<file path="src/rtl/nd_2to1_arb_pkg.sv">
// Shared definitions for the 2-to-1 sequencing arbiter: state encoding,
// default widths/depths and the round-robin tie-break rule.
package nd_2to1_arb_pkg;

   localparam int NS_DATA_SIZE    = 8;
   localparam int SYNC_STAGES_DEF = 2;

   typedef enum logic [1:0] {
      ST_IDLE = 2'd0,
      ST_SEND = 2'd1,
      ST_RET  = 2'd2
   } st_e;

   // A lone requester wins outright; on a tie the input not served last wins.
   function automatic logic rr_pick(input logic s0, input logic s1, input logic last);
      return (s0 && s1) ? ~last : s1;
   endfunction

endpackage

</file>
<file path="src/rtl/ns_sync_bit.sv">
// STAGES-deep single-bit synchronizer with asynchronous active-low clear.
module ns_sync_bit #(
   parameter int STAGES = 2
) (
   input  logic clk,
   input  logic rst_n,
   input  logic d_i,
   output logic q_o
);

   logic [STAGES-1:0] sync_q;

   always_ff @(posedge clk or negedge rst_n) begin
      if (!rst_n) begin
         sync_q <= '0;
      end else begin
         sync_q[0] <= d_i;
         for (int i = 1; i < STAGES; i++) sync_q[i] <= sync_q[i-1];
      end
   end

   assign q_o = sync_q[STAGES-1];

endmodule

</file>
<file path="src/rtl/nd_2to1_arb.sv">
// Merges two four-phase req/ack message channels onto one output channel,
// one message in flight at a time, round-robin on ties.
module nd_2to1_arb
   import nd_2to1_arb_pkg::*;
#(
   parameter int DSZ         = NS_DATA_SIZE,
   parameter int SYNC_STAGES = SYNC_STAGES_DEF,
   parameter int CSZ         = 16
) (
   input  logic           i_clk,
   input  logic           reset,
   output logic           ready,
   input  logic           rcv0_req,
   input  logic [DSZ-1:0] rcv0_dat,
   output logic           rcv0_ack,
   input  logic           rcv1_req,
   input  logic [DSZ-1:0] rcv1_dat,
   output logic           rcv1_ack,
   output logic           snd0_req,
   output logic [DSZ-1:0] snd0_dat,
   input  logic           snd0_ack,
   output logic [CSZ-1:0] grant_cnt0,
   output logic [CSZ-1:0] grant_cnt1,
   output logic           last_grant
);

   logic s0, s1, sa;

   // Only the handshake lines cross domains; data is bundled and sampled
   // solely while the synchronized request is high.
   generate
      if (SYNC_STAGES == 0) begin : g_direct
         assign s0 = rcv0_req;
         assign s1 = rcv1_req;
         assign sa = snd0_ack;
      end else begin : g_sync
         ns_sync_bit #(.STAGES(SYNC_STAGES)) u_s0 (
            .clk(i_clk), .rst_n(reset), .d_i(rcv0_req), .q_o(s0));
         ns_sync_bit #(.STAGES(SYNC_STAGES)) u_s1 (
            .clk(i_clk), .rst_n(reset), .d_i(rcv1_req), .q_o(s1));
         ns_sync_bit #(.STAGES(SYNC_STAGES)) u_sa (
            .clk(i_clk), .rst_n(reset), .d_i(snd0_ack), .q_o(sa));
      end
   endgenerate

   st_e            state_q;
   logic           sel_q;
   logic           last_q;
   logic           ready_q;
   logic           snd_req_q;
   logic [DSZ-1:0] snd_dat_q;
   logic           ack0_q, ack1_q;
   logic [CSZ-1:0] cnt0_q, cnt1_q;

   logic sel_d;
   logic rsel_req;

   assign sel_d    = rr_pick(s0, s1, last_q);
   assign rsel_req = sel_q ? s1 : s0;

   always_ff @(posedge i_clk or negedge reset) begin
      if (!reset) begin
         state_q   <= ST_IDLE;
         sel_q     <= 1'b0;
         last_q    <= 1'b1;
         ready_q   <= 1'b0;
         snd_req_q <= 1'b0;
         snd_dat_q <= '0;
         ack0_q    <= 1'b0;
         ack1_q    <= 1'b0;
         cnt0_q    <= '0;
         cnt1_q    <= '0;
      end else begin
         ready_q <= 1'b1;
         case (state_q)
            ST_IDLE: begin
               if (s0 || s1) begin
                  sel_q     <= sel_d;
                  snd_dat_q <= sel_d ? rcv1_dat : rcv0_dat;
                  snd_req_q <= 1'b1;
                  state_q   <= ST_SEND;
               end
            end
            ST_SEND: begin
               if (sa) begin
                  snd_req_q <= 1'b0;
                  last_q    <= sel_q;
                  if (sel_q) begin
                     ack1_q <= 1'b1;
                     cnt1_q <= cnt1_q + CSZ'(1);
                  end else begin
                     ack0_q <= 1'b1;
                     cnt0_q <= cnt0_q + CSZ'(1);
                  end
                  state_q <= ST_RET;
               end
            end
            ST_RET: begin
               // Both the source and the sink must have released before re-arbitrating.
               if (!rsel_req && !sa) begin
                  ack0_q  <= 1'b0;
                  ack1_q  <= 1'b0;
                  state_q <= ST_IDLE;
               end
            end
            default: state_q <= ST_IDLE;
         endcase
      end
   end

   assign ready      = ready_q;
   assign rcv0_ack   = ack0_q;
   assign rcv1_ack   = ack1_q;
   assign snd0_req   = snd_req_q;
   assign snd0_dat   = snd_dat_q;
   assign grant_cnt0 = cnt0_q;
   assign grant_cnt1 = cnt1_q;
   assign last_grant = last_q;

endmodule
</file>
<file path="config.mk">
export PLATFORM = ihp-sg13g2
export DESIGN_NAME = nd_2to1_arb
export DESIGN_NICKNAME = d
export VERILOG_FILES = /design/src/rtl/nd_2to1_arb_pkg.sv /design/src/rtl/ns_sync_bit.sv /design/src/rtl/nd_2to1_arb.sv
export SDC_FILE = /design/constraint.sdc
export NUM_CORES = 1
export LEC_CHECK = 0
export ABC_AREA = 1
export BUFFER_PORTS_ARGS = -buffer_cell sg13g2_buf_2
export CAP_MARGIN = 20
export CORE_UTILIZATION = 50
export DETAILED_ROUTE_END_ITERATION = 10
export HOLD_SLACK_MARGIN = 0.05
export PLACE_DENSITY = 0.75
export SYNTH_ARGS = -nofsm -noshare
export SYNTH_HDL_FRONTEND = slang
export SYNTH_SLANG_ARGS = --single-unit
</file>
<file path="constraint.sdc">
create_clock -name i_clk -period 2.2 [get_ports i_clk]
set_clock_uncertainty 0.05 [all_clocks]
set_input_delay 0.33 -clock i_clk [delete_from_list [all_inputs] [get_ports i_clk]]
set_output_delay 0.33 -clock i_clk [all_outputs]
set_load 0.05 [all_outputs]
</file>
# == Yosys cells after proc, flatten, opt, wreduce, memory -nomap -nowiden ==
# Cells that the tools add are included.
# word_totals
register_bits,54
out_inout_bits,45
wordCells,57
# classes
addsub,2
eq_ne,7
n_mux,17
n_bitwise,2
reduce_logical,16
# op_table
operator,count
$add 16x1->16 const B,2
$reduce_and 3->1,4
$mux 1,9
$mux 8,1
$ne 2x2->1 const B,4
$reduce_and 4->1,2
$mux 2,3
$pmux 1 s2,3
$pmux 2 s3,1
$reduce_and 2->1,2
$reduce_bool 2->1,2
$eq 2x1->1 const B,1
$eq 2x2->1 const B,1
$logic_and 1x1->1,2
$logic_not 1->1,2
$logic_not 2->1,1
$ne 2x1->1 const B,1
$not 1->1,2
$logic_or 1x1->1,1

# == Longest topological paths before layout ==
# Gate-level depths: netlist of run 1.
# depth
depth_word,5
ltp_mapped,11
mapped_depth_nobuf,11

# == By module ==
# A second synthesis of run 1 with hierarchy kept.
# hier_totals
hier_cells,206
hier_area_um2,4036.7
# modules_own_cells
mod,n_inst,cells_per_inst,area_each_um2,seq_area_each_um2
nd_2to1_arb,1,200,3742.8,2351.5
ns_sync_bit,3,2,98.0,98.0

# == Least setup slack after synthesis of run 1 ==
# No wires, ideal clock.
# synth_path
kind,register to register
from,reg cnt1_q[0] (netlist: grant_cnt1[0])
to,reg cnt1_q[14] (netlist: grant_cnt1[14])
t_arrival_ns,1.547
path_slack_ns,0.473
stages_incl_launch_ff,9
period_less_slack_ns,1.727
cell_sequence,dfrbpq_1 -> nand2_1 -> nor3_1 -> nand3_1 -> nor3_2 -> nand4_1 -> nor3_2 -> nand3_1 -> xnor2_1
# synth_via
elab_chain_len,1
# synth_rtl
item,line_no,text
from (decl),nd_2to1_arb.sv:53,"logic [CSZ-1:0] cnt0_q, cnt1_q;"
from (signal assigned),nd_2to1_arb.sv:90,cnt1_q <= cnt1_q + CSZ'(1);
$add 16x1->16,nd_2to1_arb.sv:90,
# No other way between the ends.
# A chain may end at the register's enable or synchronous reset.

# == Worst setup path after layout of run 1 ==
# layout_path
from,reg state_q[0]
to,reg cnt1_q[14] (netlist: grant_cnt1[14])
# layout_via
elab_chain_len,2
# layout_rtl
item,line_no,text
from (decl),nd_2to1_arb.sv:46,st_e state_q;
from (signal assigned),nd_2to1_arb.sv:63,state_q <= ST_IDLE;
from (signal assigned),nd_2to1_arb.sv:81,state_q <= ST_SEND;
from (signal assigned),nd_2to1_arb.sv:95,state_q <= ST_RET;
$eq 2x1->1,nd_2to1_arb.sv:75,case (state_q)
$reduce_and 3->1 (no source line),-,
# No other way between the ends.

==> results of run 1 <==
## metal layers
metal,track usage,up-vias
Metal4,0.000915,3
Metal5,0,-
Metal2,0.134,652
Metal1,-,861
Metal3,0.0931,17
## cells by family (layout without fill, tap and decap cells)
family | Yosys count | count (layout) | synth area share
AND/OR/NAND/NOR | 55 | 55 | 0.123
flip-flops | 54 | 54 | 0.664
AO/OA/AOI/OAI | 38 | 38 | 0.0920
buffers and inverters | 32 | 116 | 0.0465
XOR/XNOR | 20 | 20 | 0.0729
other | 1 | 1 | 0.00182
## cell usage in the layout, fill, tap and decap left out, types with 9 or more instances in the layout
cell / instances
xnor2_1: 13
a21oi_1: 19
buf_4: 9
inv_1: 30
buf_2: 65
nor2b_1: 12
o21ai_1: 9
buf_1: 11
nand2_1: 16
dfrbpq_1: 54
## state kept, by name, summed over array words and instances (netlist names)
name	flops
grant_cnt0	16
grant_cnt1	16
snd0_dat	8
g_sync.u_s0.sync_q	2
g_sync.u_s1.sync_q	2
g_sync.u_sa.sync_q	2
state_q	2
last_grant	1
rcv0_ack	1
rcv1_ack	1
ready	1
sel_q	1
snd0_req	1
## power by group
group	internal, mW	switching, mW
clock network	0.154	0.191
logic	0.204	0.476
registers	1.60	0.0856
total	1.95	0.753
## cell type report
class / count / share of cell area
tie: 1 / 0.00152
multi-input combinational: 113 / 0.240
inverter: 29 / 0.0342
sequential: 54 / 0.554
clock buffer: 9 / 0.0274
timing repair buffer: 76 / 0.140
clock inverter: 2 / 0.00228
## worst paths after layout
check                                             end  cells after the start
worst min register to register  g_sync.u_s1.sync_q[1]                      0
worst max-delay path                   grant_cnt1[14]                      8
max in group asynchronous               grant_cnt1[2]                      4
worst min-delay path            g_sync.u_s0.sync_q[0]                      1
min in group asynchronous               grant_cnt0[9]                      1
worst max register to register         grant_cnt1[14]                      8
## cell usage after synthesis (all sizes together)
master	count	area share
a21o	2	0.0064
a21oi	19	0.043
a22oi	8	0.022
and3	1	0.0032
buf	3	0.0055
dfrbpq	54	0.66
inv	29	0.041
nand2	16	0.029
nand3	8	0.018
nand4	3	0.0082
nor2	9	0.017
nor2b	12	0.027
nor3	6	0.019
o21ai	9	0.021
tiehi	1	0.0018
xnor2	13	0.047
xor2	7	0.026
## per-stage QoR
| stage | cells | setup WS [ns] | cell area (sq um) | utilization |
|---|---|---|---|---|
| after floorplan | 200 | 0.473 | 3980 | - |
| after global placement | 273 | 0.449 | 4630 | 0.600 |
| after detailed placement | 273 | 0.287 | 4630 | 0.600 |
| after CTS | 284 | 0.282 | 4770 | 0.618 |
| after global routing | 284 | 0.0567 | 4770 | 0.618 |
| final | 284 | 0.300 | 4770 | 0.618 |
## worst max-delay path, delay by kind of cell (launching register included)
kind,cells,cell delay [ns]
xor gates and xnor gates,1,0.12
and+or+nand+nor,7,1.40
DFF,1,0.22
==> flow_metrics.env, run 1 <==
export IMPL_netlist_instances=200
export IMPL_rsz0062_at_grt="no"
export IMPL_cts_hold_buffers=0
export IMPL_dpl_hpwl_um=5080
export IMPL_finalSetupViolCount=0
export IMPL_die_y_um=124
export IMPL_yosysUniqueCellTypes=20
export IMPL_cts_sinks=54
export IMPL_ff2ff_setup_slack_ns=0.30
export IMPL_grt_pass1_vias=1603
export IMPL_register_area_sq_um=2650
export IMPL_wl_metal4_um=78
export IMPL_fin_tns_setup_ns=0
export IMPL_drv_cap=0
export IMPL_path_clk_slew_ns=0.05
export IMPL_die_area_sq_um=15400
export IMPL_routabilityCongestion=0.510
export IMPL_dr_wl_metal3_um=2880
export IMPL_drc=0
export IMPL_grt_max_degree=9
export IMPL_ir_drop_mv=3.79
export IMPL_multi_input_area_sq_um=1140
export IMPL_status="complete, no violations"
export IMPL_crit_start="state_q[0]"
export IMPL_power_mw=2.71
export IMPL_drtAntennaViolNets=0
export IMPL_max_freq_mhz=526
export IMPL_endpoint_kind="register"
export IMPL_yosysWarningCount=1
export IMPL_first_pass_iters=4
export IMPL_worstHoldStart="rcv0_req"
export IMPL_syn_cell_area_sq_um=3980
export IMPL_grt_usage=0.0558
export IMPL_synth_seq_cells=54
export IMPL_clockBufferDepth=2
export IMPL_metal2_length_um=3300
export IMPL_worst_pin_slew_ns=0.277
export IMPL_cp_slowest_cell="nand4_1"
export IMPL_start_util=0.516
export IMPL_row_count=23
export IMPL_cp_required_ns=2.26
export IMPL_seq_area_frac_synth=0.664
export IMPL_critPathArrivalTime_ns=1.96
export IMPL_syn2layout_area_growth_pct=19.8
export IMPL_cellPowerDensity_nw_per_um2=567
export IMPL_holdCritPathClass="input port to register"
export IMPL_hold_viol_final=0
export IMPL_reg2reg_from="state_q[0]"
export IMPL_port_buffer_count=65
export IMPL_cts_root_buf="buf_4"
export IMPL_p_leak_nw=211
export IMPL_io_pins=66
export IMPL_drv_slew=0
export IMPL_dr_total_vias=1533
export IMPL_core_area_sq_um=7720
export IMPL_cp_start_kind="register"
export IMPL_wl_um=6280
export IMPL_critPathKind="register to register"
export IMPL_cts_resized=0
export IMPL_grt_pass1_wl_um=9710
export IMPL_nets=305
export IMPL_fill_cells=396
export IMPL_crit_path_frequent_cell="nand3_1"
export IMPL_fin_crit_sh=0.864
export IMPL_wl_per_cell_um=22.1
export IMPL_crit_path_max_incr_delay_ns=0.24
export IMPL_fp_dieW_um=124
export IMPL_worst_slew_margin_rel=0.889
export IMPL_path_max_fanout=6
export IMPL_htreeDepth=3
export IMPL_gr_total_overflow=0
export IMPL_clk_latency_ns=0.22
export IMPL_syn_nets=221
export IMPL_numCtsBuffers=9
export IMPL_cts_setup_buffers=0
export IMPL_drt_vias_per_instance=5.40
export IMPL_syn_area_per_cell_sq_um=19.9
export IMPL_drv_fanout=0
export IMPL_cts_tree="done"
export IMPL_hold_ws_ns=0.142
export IMPL_top_layer_used="Metal5"
export IMPL_drive_above_1_share=0.278
export IMPL_grt_antenna_before_repair=0
export IMPL_post_route_min_period_ns=1.90
export IMPL_tap_cells=0
export IMPL_path_cells="nand3_1, nor2_2, nand3_1, nor3_2, nand4_1, nor3_2, nand3_1, xnor2_1"
export IMPL_drt_iter0_markers=49
export IMPL_antenna_cells=0
Note: power is estimated with default switching activity, not from simulation.
==> run 2, diff against run 1 <==
- CORE_MARGIN: default -> 20
- RECOVER_POWER: default -> 50
==> run 2 against run 1 <==
  * Fmax increased by 0.68%
  * Critical path depth stayed put
  * Clock-buffer cell count unchanged
  * Clock power is essentially flat
  * Global-route usage is essentially flat
  * Routed wire length up 3.8%
  * Non-clock buffer count is 2 higher
  * First-iteration DRC count up 2.0%
  * Utilization rose by 2.7 points
  * Combinational power is 2% lower
  * Power decreased by 0.44%
  * Largest cell class unchanged
  * Sequential power about the same
==> flow_metrics.env, run 2 (same netlist as run 1, synthesis figures left out) <==
export IMPL_status="complete, no violations"
export IMPL_fp_dieW_um=129
export IMPL_io_pins=66
export IMPL_seq_power_share=0.623
export IMPL_drc=0
export IMPL_hold_viol_final=0
export IMPL_drv_fanout=0
export IMPL_cts_resized=0
export IMPL_fin_tns_setup_ns=0
export IMPL_p_int_mw=1.94
export IMPL_post_route_min_period_ns=1.89
export IMPL_reg2reg_from="state_q[0]"
export IMPL_stdcell_area_sq_um=4760
export IMPL_final_common_cell="dfrbpq_1"
export IMPL_drt_vias_per_instance=5.48
export IMPL_ir_drop_mv=7.97
export IMPL_die_area_sq_um=16700
export IMPL_multi_input_area_sq_um=1140
export IMPL_critPathKind="register to register"
export IMPL_mostFrequentLayoutCells="dfrbpq_1 (54), buf_2 (51), inv_1 (30)"
export IMPL_clock_power_share=0.129
export IMPL_final_util=0.645
export IMPL_max_freq_mhz=530
export IMPL_dr_total_vias=1568
export IMPL_grt_usage=0.0559
export IMPL_register_area_sq_um=2650
export IMPL_crit_start="state_q[0]"
export IMPL_cts_sinks=54
export IMPL_cts_hold_buffers=0
export IMPL_endpoint_kind="register"
export IMPL_hold_ws_ns=0.135
export IMPL_start_util=0.539
export IMPL_power_mw=2.69
export IMPL_p_leak_nw=188
export IMPL_rsz0062_at_grt="no"
export IMPL_worst_pin_slew_ns=0.261
export IMPL_drive_above_1_share=0.227
export IMPL_critPathArrivalTime_ns=1.95
export IMPL_antenna_cells=0
export IMPL_cellPowerDensity_nw_per_um2=566
export IMPL_drv_slew=0
export IMPL_wl_per_cell_um=22.8
export IMPL_hold_depth=1
export IMPL_row_count=22
export IMPL_holdCritPathClass="input port to register"
export IMPL_grt_max_degree=9
export IMPL_core_area_sq_um=7380
export IMPL_p_switching_mw=0.756
export IMPL_syn2layout_area_growth_pct=19.5
export IMPL_path_max_fanout=6
export IMPL_port_buffer_count=65
export IMPL_swShare=0.280
export IMPL_clockBufferDepth=2
export IMPL_routabilityCongestion=0.519
export IMPL_critPathCapture="grant_cnt1[14]"
export IMPL_gr_total_overflow=0
export IMPL_fill_cells=374
export IMPL_path_clk_slew_ns=0.05
export IMPL_cts_tree="done"
export IMPL_cts_root_buf="buf_4"
export IMPL_fin_crit_sh=0.858
export IMPL_wl_um=6510
export IMPL_ff2ff_setup_slack_ns=0.31
export IMPL_cp_start_kind="register"
export IMPL_grt_antenna_before_repair=0
export IMPL_cp_required_ns=2.26
export IMPL_tap_cells=0
export IMPL_drtAntennaViolNets=0
export IMPL_drt_iter0_markers=50
export IMPL_grt_pass1_wl_um=10200
export IMPL_finalSetupViolCount=0
export IMPL_numCtsBuffers=9
export IMPL_first_pass_iters=4
export IMPL_drv_cap=0
export IMPL_rr_endpoint="grant_cnt1[14]"
export IMPL_rr_worst_depth=8
export IMPL_pwr_share_comb=0.248
export IMPL_die_y_um=129
export IMPL_grt_pass1_vias=1658
export IMPL_htreeDepth=3
export IMPL_place_area_sq_um=4640
export IMPL_clk_latency_ns=0.23
export IMPL_worst_slew_margin_rel=0.896
export IMPL_dpl_hpwl_um=5380
export IMPL_nets=307
export IMPL_cts_setup_buffers=0
==> run 2: cell types whose count changed in the layout (fill, tap and decap cells not counted), sizes merged <==
cell,previous run,this run
buf,85,87
==> run 2: power groups by stage <==
stage | logic, mW | clock network, mW | registers, mW
final | 0.667 | 0.348 | 1.68
after global routing | 0.723 | 0.388 | 1.70
after CTS | 0.696 | 0.360 | 1.68
after detailed placement | 0.694 | 0 | 1.70
after global placement | 0.692 | 0 | 1.69
after floorplan | 0.210 | 0 | 1.96
==> run 2: worst min path at each step <==
stage / start / to / slack, ns
after detailed placement: g_sync.u_s1.sync_q[0] / g_sync.u_s1.sync_q[1] / 0.13
after global placement: g_sync.u_sa.sync_q[0] / g_sync.u_sa.sync_q[1] / 0.14
final: rcv0_req / g_sync.u_s0.sync_q[0] / 0.14
after CTS: rcv0_req / g_sync.u_s0.sync_q[0] / 0.12
after global routing: rcv0_req / g_sync.u_s0.sync_q[0] / 0.11
after floorplan: g_sync.u_s0.sync_q[0] / g_sync.u_s0.sync_q[1] / 0.13
==> run 2: stage by stage <==
step                std cells  setup WS (ns)
finish                    286          0.313
global route              286         0.0667
CTS                       286          0.343
detailed placement        275          0.342
global placement          275          0.461
floorplan                 200          0.473
==> run 2: critical path: stages (launching register included) <==
cell	delay, ns
dfrbpq_1	0.21
nand3_1	0.18
nor2_2	0.17
nand3_1	0.21
nor3_2	0.19
nand4_1	0.27
nor3_2	0.22
nand3_1	0.16
xnor2_1	0.12
==> run 2: per-layer routing <==
metal | routed length [um] | vias to the layer above | global-route usage
Metal1 | - | 863 | -
Metal2 | 3400 | 698 | 0.131
Metal3 | 3080 | 7 | 0.0961
Metal4 | 37 | 0 | 0
Metal5 | 0 | - | 0
==> run 2: layout make-up <==
class / instances / share of cell area
multi-input combinational: 113 / 0.240
tie: 1 / 0.00152
clock inverter: 2 / 0.00229
timing repair buffer: 78 / 0.138
clock buffer: 9 / 0.0274
sequential: 54 / 0.556
inverter: 29 / 0.0343
==> run 3, diff against run 2 <==
- ABC_AREA: 1 -> 0
- PLACE_DENSITY: 0.75 -> 0.74
- SKIP_LAST_GASP: default -> 1
==> run 3 against run 2 <==
  * Register-to-register slack better by 0.40 ns
  * Sequential power hardly changed
  * Power rose by 0.86%
  * Setup slack better by 0.40 ns
  * Clock power about the same
  * Fmax up 27%
  * Combinational power rose by 0.7%
  * Critical path type unchanged
  * Highest routed layer unchanged
==> flow_metrics.env, run 3 <==
export IMPL_status="complete, no violations"
export IMPL_die_y_um=131
export IMPL_row_count=23
export IMPL_seq_area_frac_synth=0.646
export IMPL_cts_sinks=54
export IMPL_netlist_top_cells_count="dfrbpq_1 (54), xnor2_1 (23), mux2_1 (17)"
export IMPL_cp_start_kind="register"
export IMPL_io_pins=66
export IMPL_critPathArrivalTime_ns=1.55
export IMPL_die_area_sq_um=17000
export IMPL_hold_ws_ns=0.139
export IMPL_worst_slew_margin_rel=0.789
export IMPL_synth_top_area_frac=0.646
export IMPL_syn_cell_area_sq_um=4100
export IMPL_cts_setup_buffers=0
export IMPL_fp_dieW_um=131
export IMPL_ff2ff_setup_slack_ns=0.72
export IMPL_grt_max_degree=9
export IMPL_post_route_min_period_ns=1.48
export IMPL_worst_pin_slew_ns=0.528
export IMPL_stdcell_count=264
export IMPL_start_util=0.522
export IMPL_hold_viol_final=0
export IMPL_cp_required_ns=2.26
export IMPL_endpoint_kind="register"
export IMPL_cts_tree="done"
export IMPL_rsz0062_at_grt="no"
export IMPL_wl_metal4_um=81
export IMPL_ir_drop_mv=4.20
export IMPL_cts_root_buf="buf_4"
export IMPL_dpl_hpwl_um=5330
export IMPL_core_area_sq_um=7850
export IMPL_grt_antenna_before_repair=0
export IMPL_path_max_fanout=6
export IMPL_first_pass_iters=4
export IMPL_metal2_length_um=3630
export IMPL_grt_pass1_wl_um=10700
export IMPL_drtAntennaViolNets=0
export IMPL_fin_crit_sh=0.674
export IMPL_final_common_cell="dfrbpq_1"
export IMPL_drc=0
export IMPL_netlist_instances=177
export IMPL_fin_tns_setup_ns=0
export IMPL_finalSetupViolCount=0
export IMPL_path_clk_slew_ns=0.05
export IMPL_pre_cts_slack_ns=0.734
export IMPL_drv_fanout=0
export IMPL_grt_pass1_vias=1695
export IMPL_max_freq_mhz=674
export IMPL_yosysUniqueCellTypes=26
export IMPL_drv_slew=0
export IMPL_drive_above_1_share=0.231
export IMPL_syn_area_per_cell_sq_um=23.1
export IMPL_final_util=0.621
export IMPL_hold_depth=1
export IMPL_synth_area_leader_cell="dfrbpq_1"
export IMPL_synth_ff_type="dfrbpq_1"
export IMPL_antenna_cells=0
export IMPL_reg2reg_from="state_q[1]"
export IMPL_routabilityCongestion=0.544
export IMPL_nets=285
export IMPL_yosys_cell_count_top_type="dfrbpq_1"
export IMPL_yosysWarningCount=1
export IMPL_wl_per_cell_um=25.2
export IMPL_dr_total_vias=1478
export IMPL_cts_resized=0
export IMPL_drt_iter0_markers=56
export IMPL_holdCritPathClass="input port to register"
export IMPL_tap_cells=0
export IMPL_crit_start="state_q[1]"
export IMPL_grt_usage=0.0571
export IMPL_syn_nets=198
export IMPL_clk_latency_ns=0.23
export IMPL_dp_cells=253
export IMPL_synthTopCellsByArea="dfrbpq_1 (65%), xnor2_1 (8.1%), mux2_1 (7.5%), xor2_1 (3.2%), nand2_1 (2.3%)"
export IMPL_htreeDepth=3
export IMPL_critPathKind="register to register"
export IMPL_fin_ws_ns=0.716
export IMPL_numCtsBuffers=9
export IMPL_critPathCapture="grant_cnt1[15]"
export IMPL_rr_worst_depth=5
export IMPL_rr_endpoint="grant_cnt1[15]"
export IMPL_p_leak_nw=211
export IMPL_cts_hold_buffers=0
export IMPL_cellPowerDensity_nw_per_um2=558
export IMPL_wl_um=6650
export IMPL_mostFrequentLayoutCells="dfrbpq_1 (54), buf_2 (50), buf_1 (30)"
export IMPL_drv_cap=0
export IMPL_port_buffer_count=65
export IMPL_gr_total_overflow=0
export IMPL_dr_wl_metal3_um=2940
export IMPL_syn2layout_area_growth_pct=18.9
export IMPL_drt_vias_per_instance=5.60
export IMPL_synth_seq_cells=54
export IMPL_clockBufferDepth=2
[run 3: changes by cell type in the layout (fill, tap and decap cells not counted), moves of 3 or more]
cell	change
a21oi_1	-18
a22oi_1	-8
buf_1	+3
inv_1	-21
and4_1	+3
mux2_1	+17
o21ai_1	-3
nor3_2	-3
xnor2_1	+10
nand2_1	-3
nor2b_1	-12
nand4_1	+5
[run 3: cell families (layout without fill, tap and decap cells)]
group	after synthesis	count (layout)	share of synthesized area
flops	54	54	0.646
simple gates	53	53	0.124
xor+xnor	32	32	0.113
mux	17	17	0.0753
buf+inv	11	98	0.0186
compound gates	9	9	0.0217
other cells	1	1	0.00177
[run 3: final cells by class]
cell class	instances	area, sq um
Sequential cell	54	2650
Clock buffer	9	131
Timing Repair Buffer	80	671
Tie cell	1	7.26
Multi-Input combinational cell	111	1370
Fill cell	402	2970
Inverter	7	38.1
Clock inverter	2	10.9
[run 3: report_power, final]
part	switching [mW]	internal, mW	total, mW
clock	0.194	0.154	0.348
sequential	0.102	1.59	1.70
combinational	0.439	0.232	0.672
total	0.736	1.98	2.72
[run 3: worst min-delay path by stage]
stage	start	slack, ns	endpoint
final	snd0_ack	0.14	g_sync.u_sa.sync_q[0]
after global routing	rcv0_req	0.11	g_sync.u_s0.sync_q[0]
after CTS	rcv1_req	0.13	g_sync.u_s1.sync_q[0]
after detailed placement	g_sync.u_sa.sync_q[0]	0.14	g_sync.u_sa.sync_q[1]
after global placement	g_sync.u_sa.sync_q[0]	0.13	g_sync.u_sa.sync_q[1]
after floorplan	g_sync.u_s0.sync_q[0]	0.13	g_sync.u_s0.sync_q[1]
[run 3: layer usage]
metal / global-route usage / vias up / part of all wire
Metal2: 0.144 / 652 / 0.55
Metal5: 0 / - / 0
Metal3: 0.0908 / 11 / 0.44
Metal4: 0 / 0 / 0.012
Metal1: - / 815 / -
[run 3: critical path, stage by stage, from the launching register on]
cell	delay, ns
dfrbpq_1	0.21
nand3b_1	0.18
nor4_1	0.49
buf_1	0.20
nand4_1	0.13
xnor2_1	0.11
[run 3: metrics by stage]
stage	cell area (sq um)	total power, mW
2_1_floorplan	4100	2.20
3_3_place_gp	4760	2.41
3_5_place_dp	4760	2.42
4_1_cts	4900	2.77
5_1_grt	4870	2.83
6_report	4870	2.72
